## src/rtl/round_const_pkg.sv

```systemverilog
// Shared state type and GF(2^8) xtime helpers for the round-constant
// sequencer.
package round_const_pkg;

    typedef enum logic {
        IDLE = 1'b0,
        EMIT = 1'b1
    } state_t;

    localparam logic [7:0] RC_POLY_DEFAULT = 8'h1b;

    function automatic logic [7:0] rc_fwd(
        input logic [7:0] x,
        input logic [7:0] poly
    );
        return {x[6:0], 1'b0} ^ (x[7] ? poly : 8'h00);
    endfunction

    // Undo xtime: an odd value can only come from a reduced product.
    function automatic logic [7:0] rc_inv(
        input logic [7:0] y,
        input logic [7:0] poly
    );
        logic [7:0] t;
        t = y ^ poly;
        return y[0] ? {1'b1, t[7:1]} : {1'b0, y[7:1]};
    endfunction

endpackage

```

## src/rtl/gf_xtime_step.sv

```systemverilog
// One step of the round-constant walk: multiply or divide by x in
// GF(2^8).
module gf_xtime_step
    import round_const_pkg::*;
#(
    parameter logic [7:0] POLY = RC_POLY_DEFAULT
) (
    input  logic [7:0] x,
    input  logic       dir,
    output logic [7:0] y
);

    assign y = dir ? rc_inv(x, POLY) : rc_fwd(x, POLY);

endmodule

```

## src/rtl/round_const_seq.sv

```systemverilog
// Round-constant sequencer: pops a seed, pushes NR successive xtime
// (or inverse xtime) words, chaining seeds with no idle cycle.
module round_const_seq
    import round_const_pkg::*;
#(
    parameter int         NR   = 10,
    parameter logic [7:0] POLY = RC_POLY_DEFAULT
) (
    input  logic       clock,
    input  logic       reset,
    input  logic [7:0] in_rc,
    input  logic       in_dir,
    input  logic       in_rc_empty,
    output logic       in_rc_rd,
    output logic [7:0] out_rc,
    output logic       out_last,
    output logic       out_rc_wr,
    input  logic       out_rc_full,
    output logic       busy
);

    localparam int            CW   = $clog2(NR + 1);
    localparam logic [CW-1:0] LAST = CW'(NR - 1);

    state_t        state;
    logic [7:0]    cur;
    logic [7:0]    nxt;
    logic          dir;
    logic [CW-1:0] cnt;
    logic          armed;
    logic          final_wr;

    gf_xtime_step #(
        .POLY(POLY)
    ) u_step (
        .x  (cur),
        .dir(dir),
        .y  (nxt)
    );

    assign busy      = (state == EMIT);
    assign out_rc    = cur;
    assign out_last  = busy && (cnt == LAST);
    assign out_rc_wr = reset && busy && !out_rc_full;
    assign final_wr  = out_rc_wr && (cnt == LAST);

    // armed keeps the pop quiet in the first cycle out of reset.
    assign in_rc_rd  = reset && armed && !in_rc_empty &&
                       ((state == IDLE) || final_wr);

    always_ff @(posedge clock) begin
        if (!reset) begin
            state <= IDLE;
            cur   <= 8'h00;
            dir   <= 1'b0;
            cnt   <= '0;
            armed <= 1'b0;
        end else begin
            armed <= 1'b1;
            unique case (state)
                IDLE: begin
                    if (in_rc_rd) begin
                        cur   <= in_rc;
                        dir   <= in_dir;
                        cnt   <= '0;
                        state <= EMIT;
                    end
                end
                EMIT: begin
                    if (out_rc_wr) begin
                        if (cnt != LAST) begin
                            cur <= nxt;
                            cnt <= cnt + CW'(1);
                        end else if (in_rc_rd) begin
                            cur <= in_rc;
                            dir <= in_dir;
                            cnt <= '0;
                        end else begin
                            state <= IDLE;
                        end
                    end
                end
                default: state <= IDLE;
            endcase
        end
    end

endmodule

```

## config.mk

```make
export PLATFORM = ihp-sg13g2
export DESIGN_NAME = round_const_seq
export DESIGN_NICKNAME = d
export VERILOG_FILES = /design/src/rtl/round_const_pkg.sv /design/src/rtl/gf_xtime_step.sv /design/src/rtl/round_const_seq.sv
export SDC_FILE = /design/constraint.sdc
export NUM_CORES = 1
export LEC_CHECK = 0
export BUFFER_PORTS_ARGS = -buffer_cell sg13g2_buf_2
export CAP_MARGIN = 30
export CORE_MARGIN = 18
export CORE_UTILIZATION = 45
export CTS_CLUSTER_DIAMETER = 120
export CTS_CLUSTER_SIZE = 6
export DETAILED_ROUTE_END_ITERATION = 7
export GPL_TIMING_DRIVEN = 0
export MAX_ROUTING_LAYER = Metal4
export PLACE_DENSITY = 0.7
export RECOVER_POWER = 25
export SLEW_MARGIN = 20
export SYNTH_ARGS = -nofsm -noshare
export SYNTH_HDL_FRONTEND = slang
export SYNTH_HIERARCHICAL = 1
export SYNTH_SLANG_ARGS = --single-unit
```

## constraint.sdc

```tcl
create_clock -name clock -period 1.25 [get_ports clock]
set_input_delay 0.25 -clock clock [delete_from_list [all_inputs] [get_ports clock]]
set_output_delay 0.25 -clock clock [all_outputs]
set_load 0.05 [all_outputs]
```

==> results of run 1 <==
critical path, stage by stage:
cell and delay, ps:
buf_2 70, buf_8 80, nand3b_1 100, buf_4 100, buf_4 100, nor3_2 150
buf_8 130
worst min path at each step:
stage / startpoint / endpoint / slack [ps]
floorplan: cnt[3] / cnt[3] / 280
global placement: cnt[3] / cnt[3] / 300
detailed placement: cnt[3] / cnt[3] / 310
CTS: reset / armed / 240
global route: reset / armed / 220
finish: reset / armed / 240
final cells by class:
cell class                 instances  area share, %
sequential                        15           31.1
buffer                             5           4.44
inverter                          21           4.82
clock inverter                     1          0.230
tie                               15           4.59
clock buffer                       5           1.91
timing repair buffer              35           13.9
multi-input combinational         78           39.1
logic make-up (layout without fill, tap and decap cells):
| family | after synthesis | count (layout) | synth area share, % |
|---|---|---|---|
| simple gates | 36 | 36 | 17.5 |
| xor+xnor | 6 | 6 | 4.64 |
| buf+inv | 26 | 67 | 11.4 |
| mux | 13 | 13 | 12.8 |
| compound gates | 23 | 23 | 14.2 |
| other cells | 1 | 15 | 0.386 |
| flops | 15 | 15 | 39.1 |
per-layer routing:
metal	vias up	track usage, %
Metal2	395	14.6
Metal5	-	-
Metal3	18	9.41
Metal4	0	0.148
Metal1	514	-
cell usage after synthesis:
| cell type | n |
|---|---|
| xor2_1 | 2 |
| tiehi | 1 |
| nor2_1 | 11 |
| inv_1 | 21 |
| or2_1 | 1 |
| xnor2_1 | 4 |
| buf_8 | 1 |
| buf_2 | 1 |
| nand3_1 | 6 |
| buf_16 | 1 |
| dfrbpq_1 | 15 |
| nor2b_1 | 1 |
| nand3b_1 | 3 |
| nor2b_2 | 2 |
| buf_1 | 1 |
| o21ai_1 | 5 |
| nor3_2 | 1 |
| and4_1 | 1 |
| buf_4 | 1 |
| nand2b_1 | 2 |
| mux2_1 | 11 |
| a221oi_1 | 8 |
| a22oi_1 | 1 |
| a21oi_1 | 6 |
| a21o_1 | 2 |
| mux2_2 | 2 |
| nor3_1 | 1 |
| nand2_1 | 5 |
| a21oi_2 | 1 |
| and2_1 | 2 |
timing repair:
action	CTS	global route
setup buffers	1	4
endpoints found under the setup margin	8	3
pin swaps	2	3
resized for setup	8	3
power by group:
part           switching, mW  internal, mW  total, mW
Sequential            0.0345         0.697      0.732
Combinational          0.160         0.135      0.295
Clock                  0.111        0.0813      0.192
Total                  0.306         0.913       1.22
flip-flops by register name, summed over array words and instances, names as in the netlist:
signal	cells
cnt	4
out_rc	8
dir	1
busy	1
armed	1
stage by stage:
stage	power [mW]	std cells	utilization, %	setup TNS [ps]	hold WS (ps)
after global routing	1.28	175	60.9	-45.0	219
after floorplan	0.947	134	-	0	278
final	1.22	175	60.9	0	245
after global placement	1.02	158	56.5	0	296
after CTS	1.23	171	59.9	0	243
after detailed placement	1.03	164	57.6	-1530	308
==> Flow_metrics.wiki, run 1 <==
{| class="wikitable"
! Metric !! Value
|-
| Overflow after GRT || 0
|-
| Startpoint of the worst-slack reg-to-reg timing path || cnt[0]
|-
| Synthesis Warnings || 4
|-
| Setup violators final || 0
|-
| Critical register-to-register path endpoint || out_rc[7]
|-
| Total of buffers placed on input and output ports || 24
|-
| Number of instances in the synthesized netlist || 120
|-
| Register bit total from synthesis || 15
|-
| Number of distinct standard cells referenced by the synthesized netlist || 30
|-
| Worst EP required || 1000 ps
|-
| Count of cells along the worst register-to-register path || 6
|-
| Wire length after detailed routing || 3790 um
|-
| Number of I/O pins || 25
|-
| Antenna violation net count after detailed routing || 0
|-
| Number of global-route vias before repair || 989
|-
| Most frequent standard cell in the layout excluding fill and tap cells || buf_2
|-
| Tap cells || 0
|-
| Worst setup startpoint || reset
|-
| Sequential element share of the synthesized area || between 30% and 40%
|-
| Area of the die || roughly 10000 um2
|-
| GRT Util Overall || 8.18%
|-
| Cells taking the most area after synthesis || dfrbpq_1 39%, mux2_1 11%, a221oi_1 6.2%, inv_1 6.1%, nor2_1 4.3%
|-
| P_leak || 106 nW
|-
| Class of the most critical setup path || input pin to primary output
|-
| Max_slew headroom || approximately 91%
|-
| Max-cap viol count || 0
|-
| Cell Area, Synth || 1880 um2
|-
| Unrepaired setup endpoints after global routing || true
|-
| Max Transition Viols Final || 0
|-
| Cell area power density || a little over 500 nW/um2
|-
| Area share of the largest cell type after synthesis || 39.1%
|-
| Post-placement worst setup slack || -273 ps
|-
| Core Rows || 16
|-
| Outcome || complete, no violations
|-
| Vias per inst || 5.30
|-
| Area of all placed cells without fillers || 2370 um2
|-
| Placeable Area || 3890 um2
|-
| Worst slew pin tran || 221 ps
|-
| Chip height || around 100 um
|-
| Min-Delay Path Depth || 2
|-
| Metal4 routed wirelength || 75 um
|-
| Post-route setup slack || roughly 27 ps
|-
| Num CTS Buffers || 5
|-
| Final GP Congestion || 0.593
|-
| Initial Util || 48.3%
|-
| Post-DR wirelength/cell || ~22 um
|-
| Clock root cell || buf_2
|-
| Register cell area after layout || 737 um2
|-
| Type of origin of the critical path || input pin
|-
| Proportion of layout cells with a drive suffix above 1 || 22.3%
|-
| Worst Hold Class || input pin to flop
|-
| Number of antenna violations at the first check in global routing || 0
|-
| Post-DP HPWL || 2810 um
|-
| Hold buffer count at CTS || 0
|-
| Clock tree from TritonCTS || done
|-
| Layout fillers || between 200 and 250
|-
| Metal3 WL || 1640 um
|-
| Count of H-tree levels built during CTS || 2
|-
| Post-synthesis cell type with the largest combined area || dfrbpq_1
|-
| Number of buffers on the longest clock path || 2
|-
| Pins over their fanout limit || 0
|-
| Clock latency on the worst-skew pair || 190 ps
|-
| DR top layer || Metal4
|-
| Global-route wire length before repair || 6100 um
|-
| Largest driver fanout on the critical path || 8
|-
| Maximum number of pins on one net before global-route repair || 9
|-
| R2r setup slk || 70 ps
|-
| Endpoint class of the critical path || primary output
|-
| Starting DRT DRC Count || 71
|-
| Number of antenna repair diodes || 0
|-
| # nets final || about 190
|-
| Clock input transition at the sequential cells of the worst setup and hold paths || 40 ps
|-
| Synthesized area divided by synthesized cell count || approximately 16 um2
|-
| Wire length on Metal2 || between 2000 and 2500 um
|-
| Drc violations || 0
|-
| Worst ir drop on vdd || 4560 uV
|-
| Multi-input logic area || around 930 um2
|-
| Critical Path Sink || in_rc_rd
|-
| Routed vias || 927
|-
| Worst setup skew after layout || just over 8 ps
|-
| Final worst path period share || between 90 and 100%
|-
| Endpoint arrival time on the critical path || 970 ps
|-
| Maximum frequency from static timing analysis || 817 MHz
|-
| Commonest cells after routing, fill and taps aside || 24 x buf_2, 22 x inv_1, 15 x tiehi, 14 x buf_1, 14 x dfrbpq_1
|-
| Fin crit period || 1220 ps
|-
| Cell area reported after detailed placement || about 2200 um2
|-
| Area added between synthesis and finish || 26.2%
|-
| Clock sink count || 15
|-
| Number of search-and-repair iterations in the first detailed-routing pass || 4
|-
| Die width || 101 um
|-
| Number of failing hold endpoints at the final stage || 0
|}
No activity file was read; power rests on OpenSTA's default activity.
==> run 2: changes to the inputs <==
--- a/config.mk
+++ b/config.mk
@@ -7,14 +7,14 @@
 export LEC_CHECK = 0
 export BUFFER_PORTS_ARGS = -buffer_cell sg13g2_buf_2
 export CAP_MARGIN = 30
-export CORE_MARGIN = 18
-export CORE_UTILIZATION = 45
+export CORE_AREA = 18 18 81 84
 export CTS_CLUSTER_DIAMETER = 120
 export CTS_CLUSTER_SIZE = 6
 export DETAILED_ROUTE_END_ITERATION = 7
+export DIE_AREA = 0 0 99 102
 export GPL_TIMING_DRIVEN = 0
 export MAX_ROUTING_LAYER = Metal4
-export PLACE_DENSITY = 0.7
+export PLACE_DENSITY = 0.74
 export RECOVER_POWER = 25
 export SLEW_MARGIN = 20
 export SYNTH_ARGS = -nofsm -noshare
==> constraint.sdc (replaced) <==
create_clock -name clock -period 1.44 [get_ports clock]
set_input_delay 0.288 -clock clock [delete_from_list [all_inputs] [get_ports clock]]
set_output_delay 0.288 -clock clock [all_outputs]
set_load 0.05 [all_outputs]
==> Flow_metrics.wiki, run 2 (synthesis results as in run 1) <==
{| class="wikitable"
! Metric !! Value
|-
| Outcome || complete, no violations
|-
| Drc violations || 0
|-
| Number of global-route vias before repair || approximately 970
|-
| P_leak || 116 nW
|-
| Clock tree from TritonCTS || done
|-
| Area of the die || 10100 um2
|-
| Vias per inst || 5.31
|-
| Standard cell with the maximum stage delay on the critical path || nor3_2
|-
| Max-cap viol count || 0
|-
| Post-DP HPWL || 2790 um
|-
| Worst slew pin tran || 222 ps
|-
| Area added between synthesis and finish || 23.0%
|-
| Crit-path max cell delay || 130 ps
|-
| End of the worst hold path || cnt[3]
|-
| Largest driver fanout on the critical path || 8
|-
| Cell occurring most often along the worst timing path || buf_2
|-
| Clock root cell || buf_2
|-
| Antenna violation net count after detailed routing || 0
|-
| Chip height || 102 um
|-
| Core Rows || 17
|-
| Setup TNS after final layout || 0 ps
|-
| Overflow after GRT || 0
|-
| Cell area power density || roughly 460 nW/um2
|-
| Starting DRT DRC Count || between 70 and 80
|-
| Number of I/O pins || 25
|-
| Unrepaired setup endpoints after global routing || false
|-
| Num CTS Buffers || 5
|-
| Max_slew headroom || 91.1%
|-
| Endpoint class of the critical path || primary output
|-
| Placeable Area || 4010 um2
|-
| Total of buffers placed on input and output ports || 24
|-
| Routed vias || 908
|-
| Maximum frequency from static timing analysis || approximately 740 MHz
|-
| Number of antenna repair diodes || 0
|-
| Hold_sp || reset
|-
| Critical register-to-register path endpoint || out_rc[1]
|-
| GRT Util Overall || under 10%
|-
| Number of search-and-repair iterations in the first detailed-routing pass || 4
|-
| Wire length after detailed routing || 3580 um
|-
| Number of antenna violations at the first check in global routing || 0
|-
| Post-DR wirelength/cell || approximately 21 um
|-
| Post-Route Utilization || ~58%
|-
| Endpoint arrival time on the critical path || 1070 ps
|-
| Pins over their fanout limit || 0
|-
| Final worst path period share || 94.0%
|-
| Count of cells along the worst register-to-register path || 6
|-
| Initial Util || 46.8%
|-
| Die width || 99 um
|-
| Clock input transition at the sequential cells of the worst setup and hold paths || 50 ps
|-
| Global-route wire length before repair || 6210 um
|-
| Final Total Pwr || 1.05 mW
|-
| Number of failing hold endpoints at the final stage || 0
|-
| Clock sink count || 15
|-
| Max Transition Viols Final || 0
|-
| Min-Delay Path Depth || 3
|-
| Crit-path leading delay family || buffers and inverters
|-
| Type of origin of the critical path || input pin
|-
| Crit path buffers/inverters || 5
|-
| Number of buffers on the longest clock path || 2
|-
| Setup violators final || 0
|-
| Fin crit period || 1350 ps
|-
| Commonest cells after routing, fill and taps aside || 27 x buf_2, 22 x inv_1, 15 x dfrbpq_1, 15 x tiehi
|-
| Chain of cells forming the critical path || buf_2, buf_2, nand3b_1, buf_4, buf_2, nor3_2, buf_8
|-
| Worst EP required || 1150 ps
|-
| Hold buffer count at CTS || 0
|-
| R2r setup slk || 120 ps
|-
| Proportion of layout cells with a drive suffix above 1 || 21.6%
|-
| Worst setup skew after layout || roughly 14 ps
|-
| # nets final || 185
|-
| Startpoint of the worst-slack reg-to-reg timing path || cnt[0]
|-
| Class of the most critical setup path || input pin to primary output
|-
| Worst ir drop on vdd || between 5000 and 6000 uV
|-
| Count of H-tree levels built during CTS || 2
|-
| Worst Hold Class || input pin to flop
|-
| Most frequent standard cell in the layout excluding fill and tap cells || buf_2
|-
| Tap cells || 0
|-
| Clock latency on the worst-skew pair || around 200 ps
|-
| Final GP Congestion || 0.622
|-
| Flip-flop count of the largest register, all copies and words added || 8
|-
| Maximum number of pins on one net before global-route repair || 9
|}
==> run 2: cell types whose count changed in the layout (fill, tap and decap cells not counted) <==
cell | before | now
buf_1 | 14 | 10
buf_2 | 24 | 27
buf_4 | 3 | 1
buf_8 | 3 | 2
dfrbpq_1 | 14 | 15
dfrbpq_2 | 1 | 0
nor2b_1 | 0 | 1
nor2b_2 | 3 | 2
==> run 2: where the power goes <==
| group | internal (mW) | switching, mW |
|---|---|---|
| sequential | 0.605 | 0.0302 |
| clock | 0.0707 | 0.0988 |
| combinational | 0.111 | 0.136 |
| total | 0.786 | 0.265 |
==> run 2: layout make-up <==
| type | instances | area [um2] |
|---|---|---|
| clock buffers | 5 | 45.4 |
| repair buffers | 31 | 279 |
| clock inverters | 1 | 5.44 |
| flip-flops and latches | 15 | 735 |
| multi-input cells | 78 | 922 |
| fillers | 232 | 1700 |
| tie cells | 15 | 109 |
| inverters | 21 | 114 |
| plain buffers | 5 | 99.8 |
==> run 2: worst max path at each step <==
stage	end	startpoint	cells past startpoint	slack, ps
global placement	in_rc_rd	reset	5	120
CTS	in_rc_rd	reset	7	50
detailed placement	in_rc_rd	reset	7	-180
finish	in_rc_rd	reset	7	90
global route	out_rc[1]	cnt[0]	6	2
floorplan	dir	in_rc_empty	4	220
==> run 2: per-stage QoR <==
stage	instances	setup WS [ps]	instance area (um2)	hold slack, ps
6_report	171	86.1	2310	291
5_1_grt	171	1.57	2310	278
4_1_cts	171	46.3	2310	283
3_5_place_dp	164	-176	2240	308
3_3_place_gp	158	123	2200	298
2_1_floorplan	134	218	1980	278
==> run 2: worst register-to-register path, stage by stage, from the launching register on <==
cell and delay, ps:
dfrbpq_1 250, nor2b_2 170, a21o_1 140, buf_8 80, buf_1 200, mux2_1 210, a221oi_1 120
==> run 2: what timing repair did <==
item                       4_1_cts  5_1_grt
pin swaps                        1        1
setup buffers                    1        0
setup endpoints to repair        1        1
gates resized for setup          3        1
==> run 2: layer usage <==
layer	GRT usage (%)	up-vias	routed length [um]
Metal5	-	-	0
Metal4	0	0	68
Metal3	8.81	17	1550
Metal2	14.6	390	1970
Metal1	-	501	-
==> run 3: changes to the inputs <==
--- a/config.mk
+++ b/config.mk
@@ -14,8 +14,9 @@
 export DIE_AREA = 0 0 99 102
 export GPL_TIMING_DRIVEN = 0
 export MAX_ROUTING_LAYER = Metal4
-export PLACE_DENSITY = 0.74
+export PLACE_DENSITY = 0.77
 export RECOVER_POWER = 25
+export SKIP_LAST_GASP = 1
 export SLEW_MARGIN = 20
 export SYNTH_ARGS = -nofsm -noshare
 export SYNTH_HDL_FRONTEND = slang
==> constraint.sdc (replaced) <==
create_clock -name clock -period 1.1 [get_ports clock]
set_input_delay 0.22 -clock clock [delete_from_list [all_inputs] [get_ports clock]]
set_output_delay 0.22 -clock clock [all_outputs]
set_load 0.05 [all_outputs]
==> Flow_metrics.wiki, run 3 (synthesis results as in run 1) <==
{| class="wikitable"
! Metric !! Value
|-
| Outcome || finished, violations left
|-
| Violations in the final reports || setup timing
|-
| Clock input transition at the sequential cells of the worst setup and hold paths || 50 ps
|-
| Setup violators final || 3
|-
| Die width || just under 100 um
|-
| Starting DRT DRC Count || 50
|-
| Most frequent standard cell in the layout excluding fill and tap cells || buf_2
|-
| Endpoint arrival time on the critical path || 1160 ps
|-
| Routed vias || 986
|-
| Max Transition Viols Final || 0
|-
| Worst ir drop on vdd || 5860 uV
|-
| Type of origin of the critical path || flop
|-
| Worst setup skew after layout || 3.48 ps
|-
| Final GP Congestion || 0.628
|-
| Fin crit period || ~1100 ps
|-
| Register cell area after layout || between 700 and 800 um2
|-
| # nets final || ~200
|-
| Tap cells || 0
|-
| Metal4 routed wirelength || 119 um
|-
| Antenna violation net count after detailed routing || 0
|-
| Area of the die || 10100 um2
|-
| Hold buffer count at CTS || 0
|-
| Number of buffers on the longest clock path || 2
|-
| Drc violations || 0
|-
| Psw || approximately 370 uW
|-
| Number of failing hold endpoints at the final stage || 0
|-
| Crit-path max cell delay || 200 ps
|-
| Metal3 WL || 1620 um
|-
| Class of the most critical setup path || flop to flop
|-
| Placed Instances || 164
|-
| Final Total Pwr || ~1.4 mW
|-
| Placeable Area || ~4000 um2
|-
| Total of buffers placed on input and output ports || 24
|-
| Commonest cells after routing, fill and taps aside || 27 x buf_2, 22 x inv_1, 20 x buf_1, 15 x tiehi
|-
| Power share of the clock group || 17.7%
|-
| Initial Util || 46.8%
|-
| Clock root cell || buf_2
|-
| P_leak || ~110 nW
|-
| Switching fraction of total power || 25.6%
|-
| Wire length on Metal2 || 2240 um
|-
| Max_slew headroom || 91.3%
|-
| Number of search-and-repair iterations in the first detailed-routing pass || 4
|-
| Clock latency on the worst-skew pair || about 190 ps
|-
| Count of H-tree levels built during CTS || 2
|-
| Area added between synthesis and finish || 31.6%
|-
| Worst slew pin tran || 217 ps
|-
| Wire length after detailed routing || 3980 um
|-
| Num CTS Buffers || 5
|-
| Number of I/O pins || 25
|-
| Maximum number of pins on one net before global-route repair || 9
|-
| Number of global-route vias before repair || 1015
|-
| Post-route setup slack || -15.5 ps
|-
| Chip height || slightly above 100 um
|-
| Worst Hold Class || input pin to flop
|-
| Maximum frequency from static timing analysis || 896 MHz
|-
| Setup TNS after final layout || -23.7 ps
|-
| Final worst path period share || 101%
|-
| Chain of cells forming the critical path || nor2b_2, buf_1, a21o_1, buf_8, mux2_1, a221oi_1
|-
| Vias per inst || ~5.3
|-
| Worst EP required || 1150 ps
|-
| Standard cell with the maximum stage delay on the critical path || dfrbpq_2
|-
| Number of antenna repair diodes || 0
|-
| Post-DR wirelength/cell || 21.5 um
|-
| Internal Pwr Total || ~1.1 mW
|-
| GRT Util Overall || 8.28%
|-
| Cell Count, Final, Fillers Out || 185
|-
| Endpoint class of the critical path || flop
|-
| Sequential cell fraction of total power || 57.9%
|-
| Multi-input logic area || 925 um2
|-
| Post-DP HPWL || 2860 um
|-
| Global-route wire length before repair || 6500 um
|-
| Pins over their fanout limit || 0
|-
| Unrepaired setup endpoints after global routing || true
|-
| Proportion of layout cells with a drive suffix above 1 || 25.4%
|-
| Core Rows || 17
|-
| Clock tree from TritonCTS || done
|-
| Layout fillers || 232
|-
| Number of antenna violations at the first check in global routing || 0
|-
| Overflow after GRT || 0
|-
| Largest driver fanout on the critical path || 8
|-
| Max-cap viol count || 0
|-
| Worst-case hold slack || between 200 and 250 ps
|-
| Flip-flop count of the largest register, all copies and words added || 8
|-
| DR top layer || Metal4
|-
| Clock sink count || 15
|-
| Post-placement worst setup slack || -362 ps
|-
| Share of power burned in combinational logic || 24.4%
|-
| Cell area power density || 581 nW/um2
|}
## run 3: path summary, 6_finish.rpt
kind | startpoint | to | slack, ps | cells past startpoint
worst max-delay path | cnt[3] | out_rc[5] | -20 | 6
worst min-delay path | reset | armed | 220 | 2
worst max register to register | cnt[3] | out_rc[5] | -20 | 6
worst min register to register | cnt[3] | cnt[3] | 310 | 2
## run 3: what timing repair did
| item | CTS | global route |
|---|---|---|
| setup buffers | 11 | 7 |
| pin swaps | 9 | 5 |
| gates resized for setup | 15 | 7 |
| setup endpoints to repair | 13 | 12 |
## run 3: layout make-up
| type | count | share of cell area [%] |
|---|---|---|
| Buffer | 4 | 3.30 |
| Clock buffer | 7 | 2.42 |
| Clock inverter | 1 | 0.220 |
| Inverter | 21 | 4.63 |
| Multi-Input combinational cell | 78 | 37.4 |
| Sequential cell | 15 | 30.1 |
| Tie cell | 15 | 4.41 |
| Timing Repair Buffer | 44 | 17.5 |
## run 3: worst max-delay path, delay by kind of cell, from the launching register on
family	cells	cell delay, ps
AO/OA/AOI/OAI	2	270
flip-flops	1	200
buffers and inverters	2	200
multiplexers	1	160
AND/OR/NAND/NOR	1	140
## run 3: stage by stage
stage                     area (um2)  utilization, %
final                           2470            61.6
after global routing            2470            61.6
after CTS                       2460            61.3
after detailed placement        2240            55.9
after global placement          2200            54.8
after floorplan                 1980               -
## run 3: metal layers
metal   up-vias  track usage (%)
Metal5        -                -
Metal4        0                0
Metal3       22             8.96
Metal2      432             15.7
Metal1      532                -
## run 3: power by group through the flow
stage	sequential (mW)	combinational [mW]	clock (mW)
floorplan	0.894	0.183	0
global placement	0.841	0.314	0
finish	0.832	0.350	0.254
CTS	0.831	0.354	0.265
global route	0.837	0.381	0.296
detailed placement	0.843	0.325	0
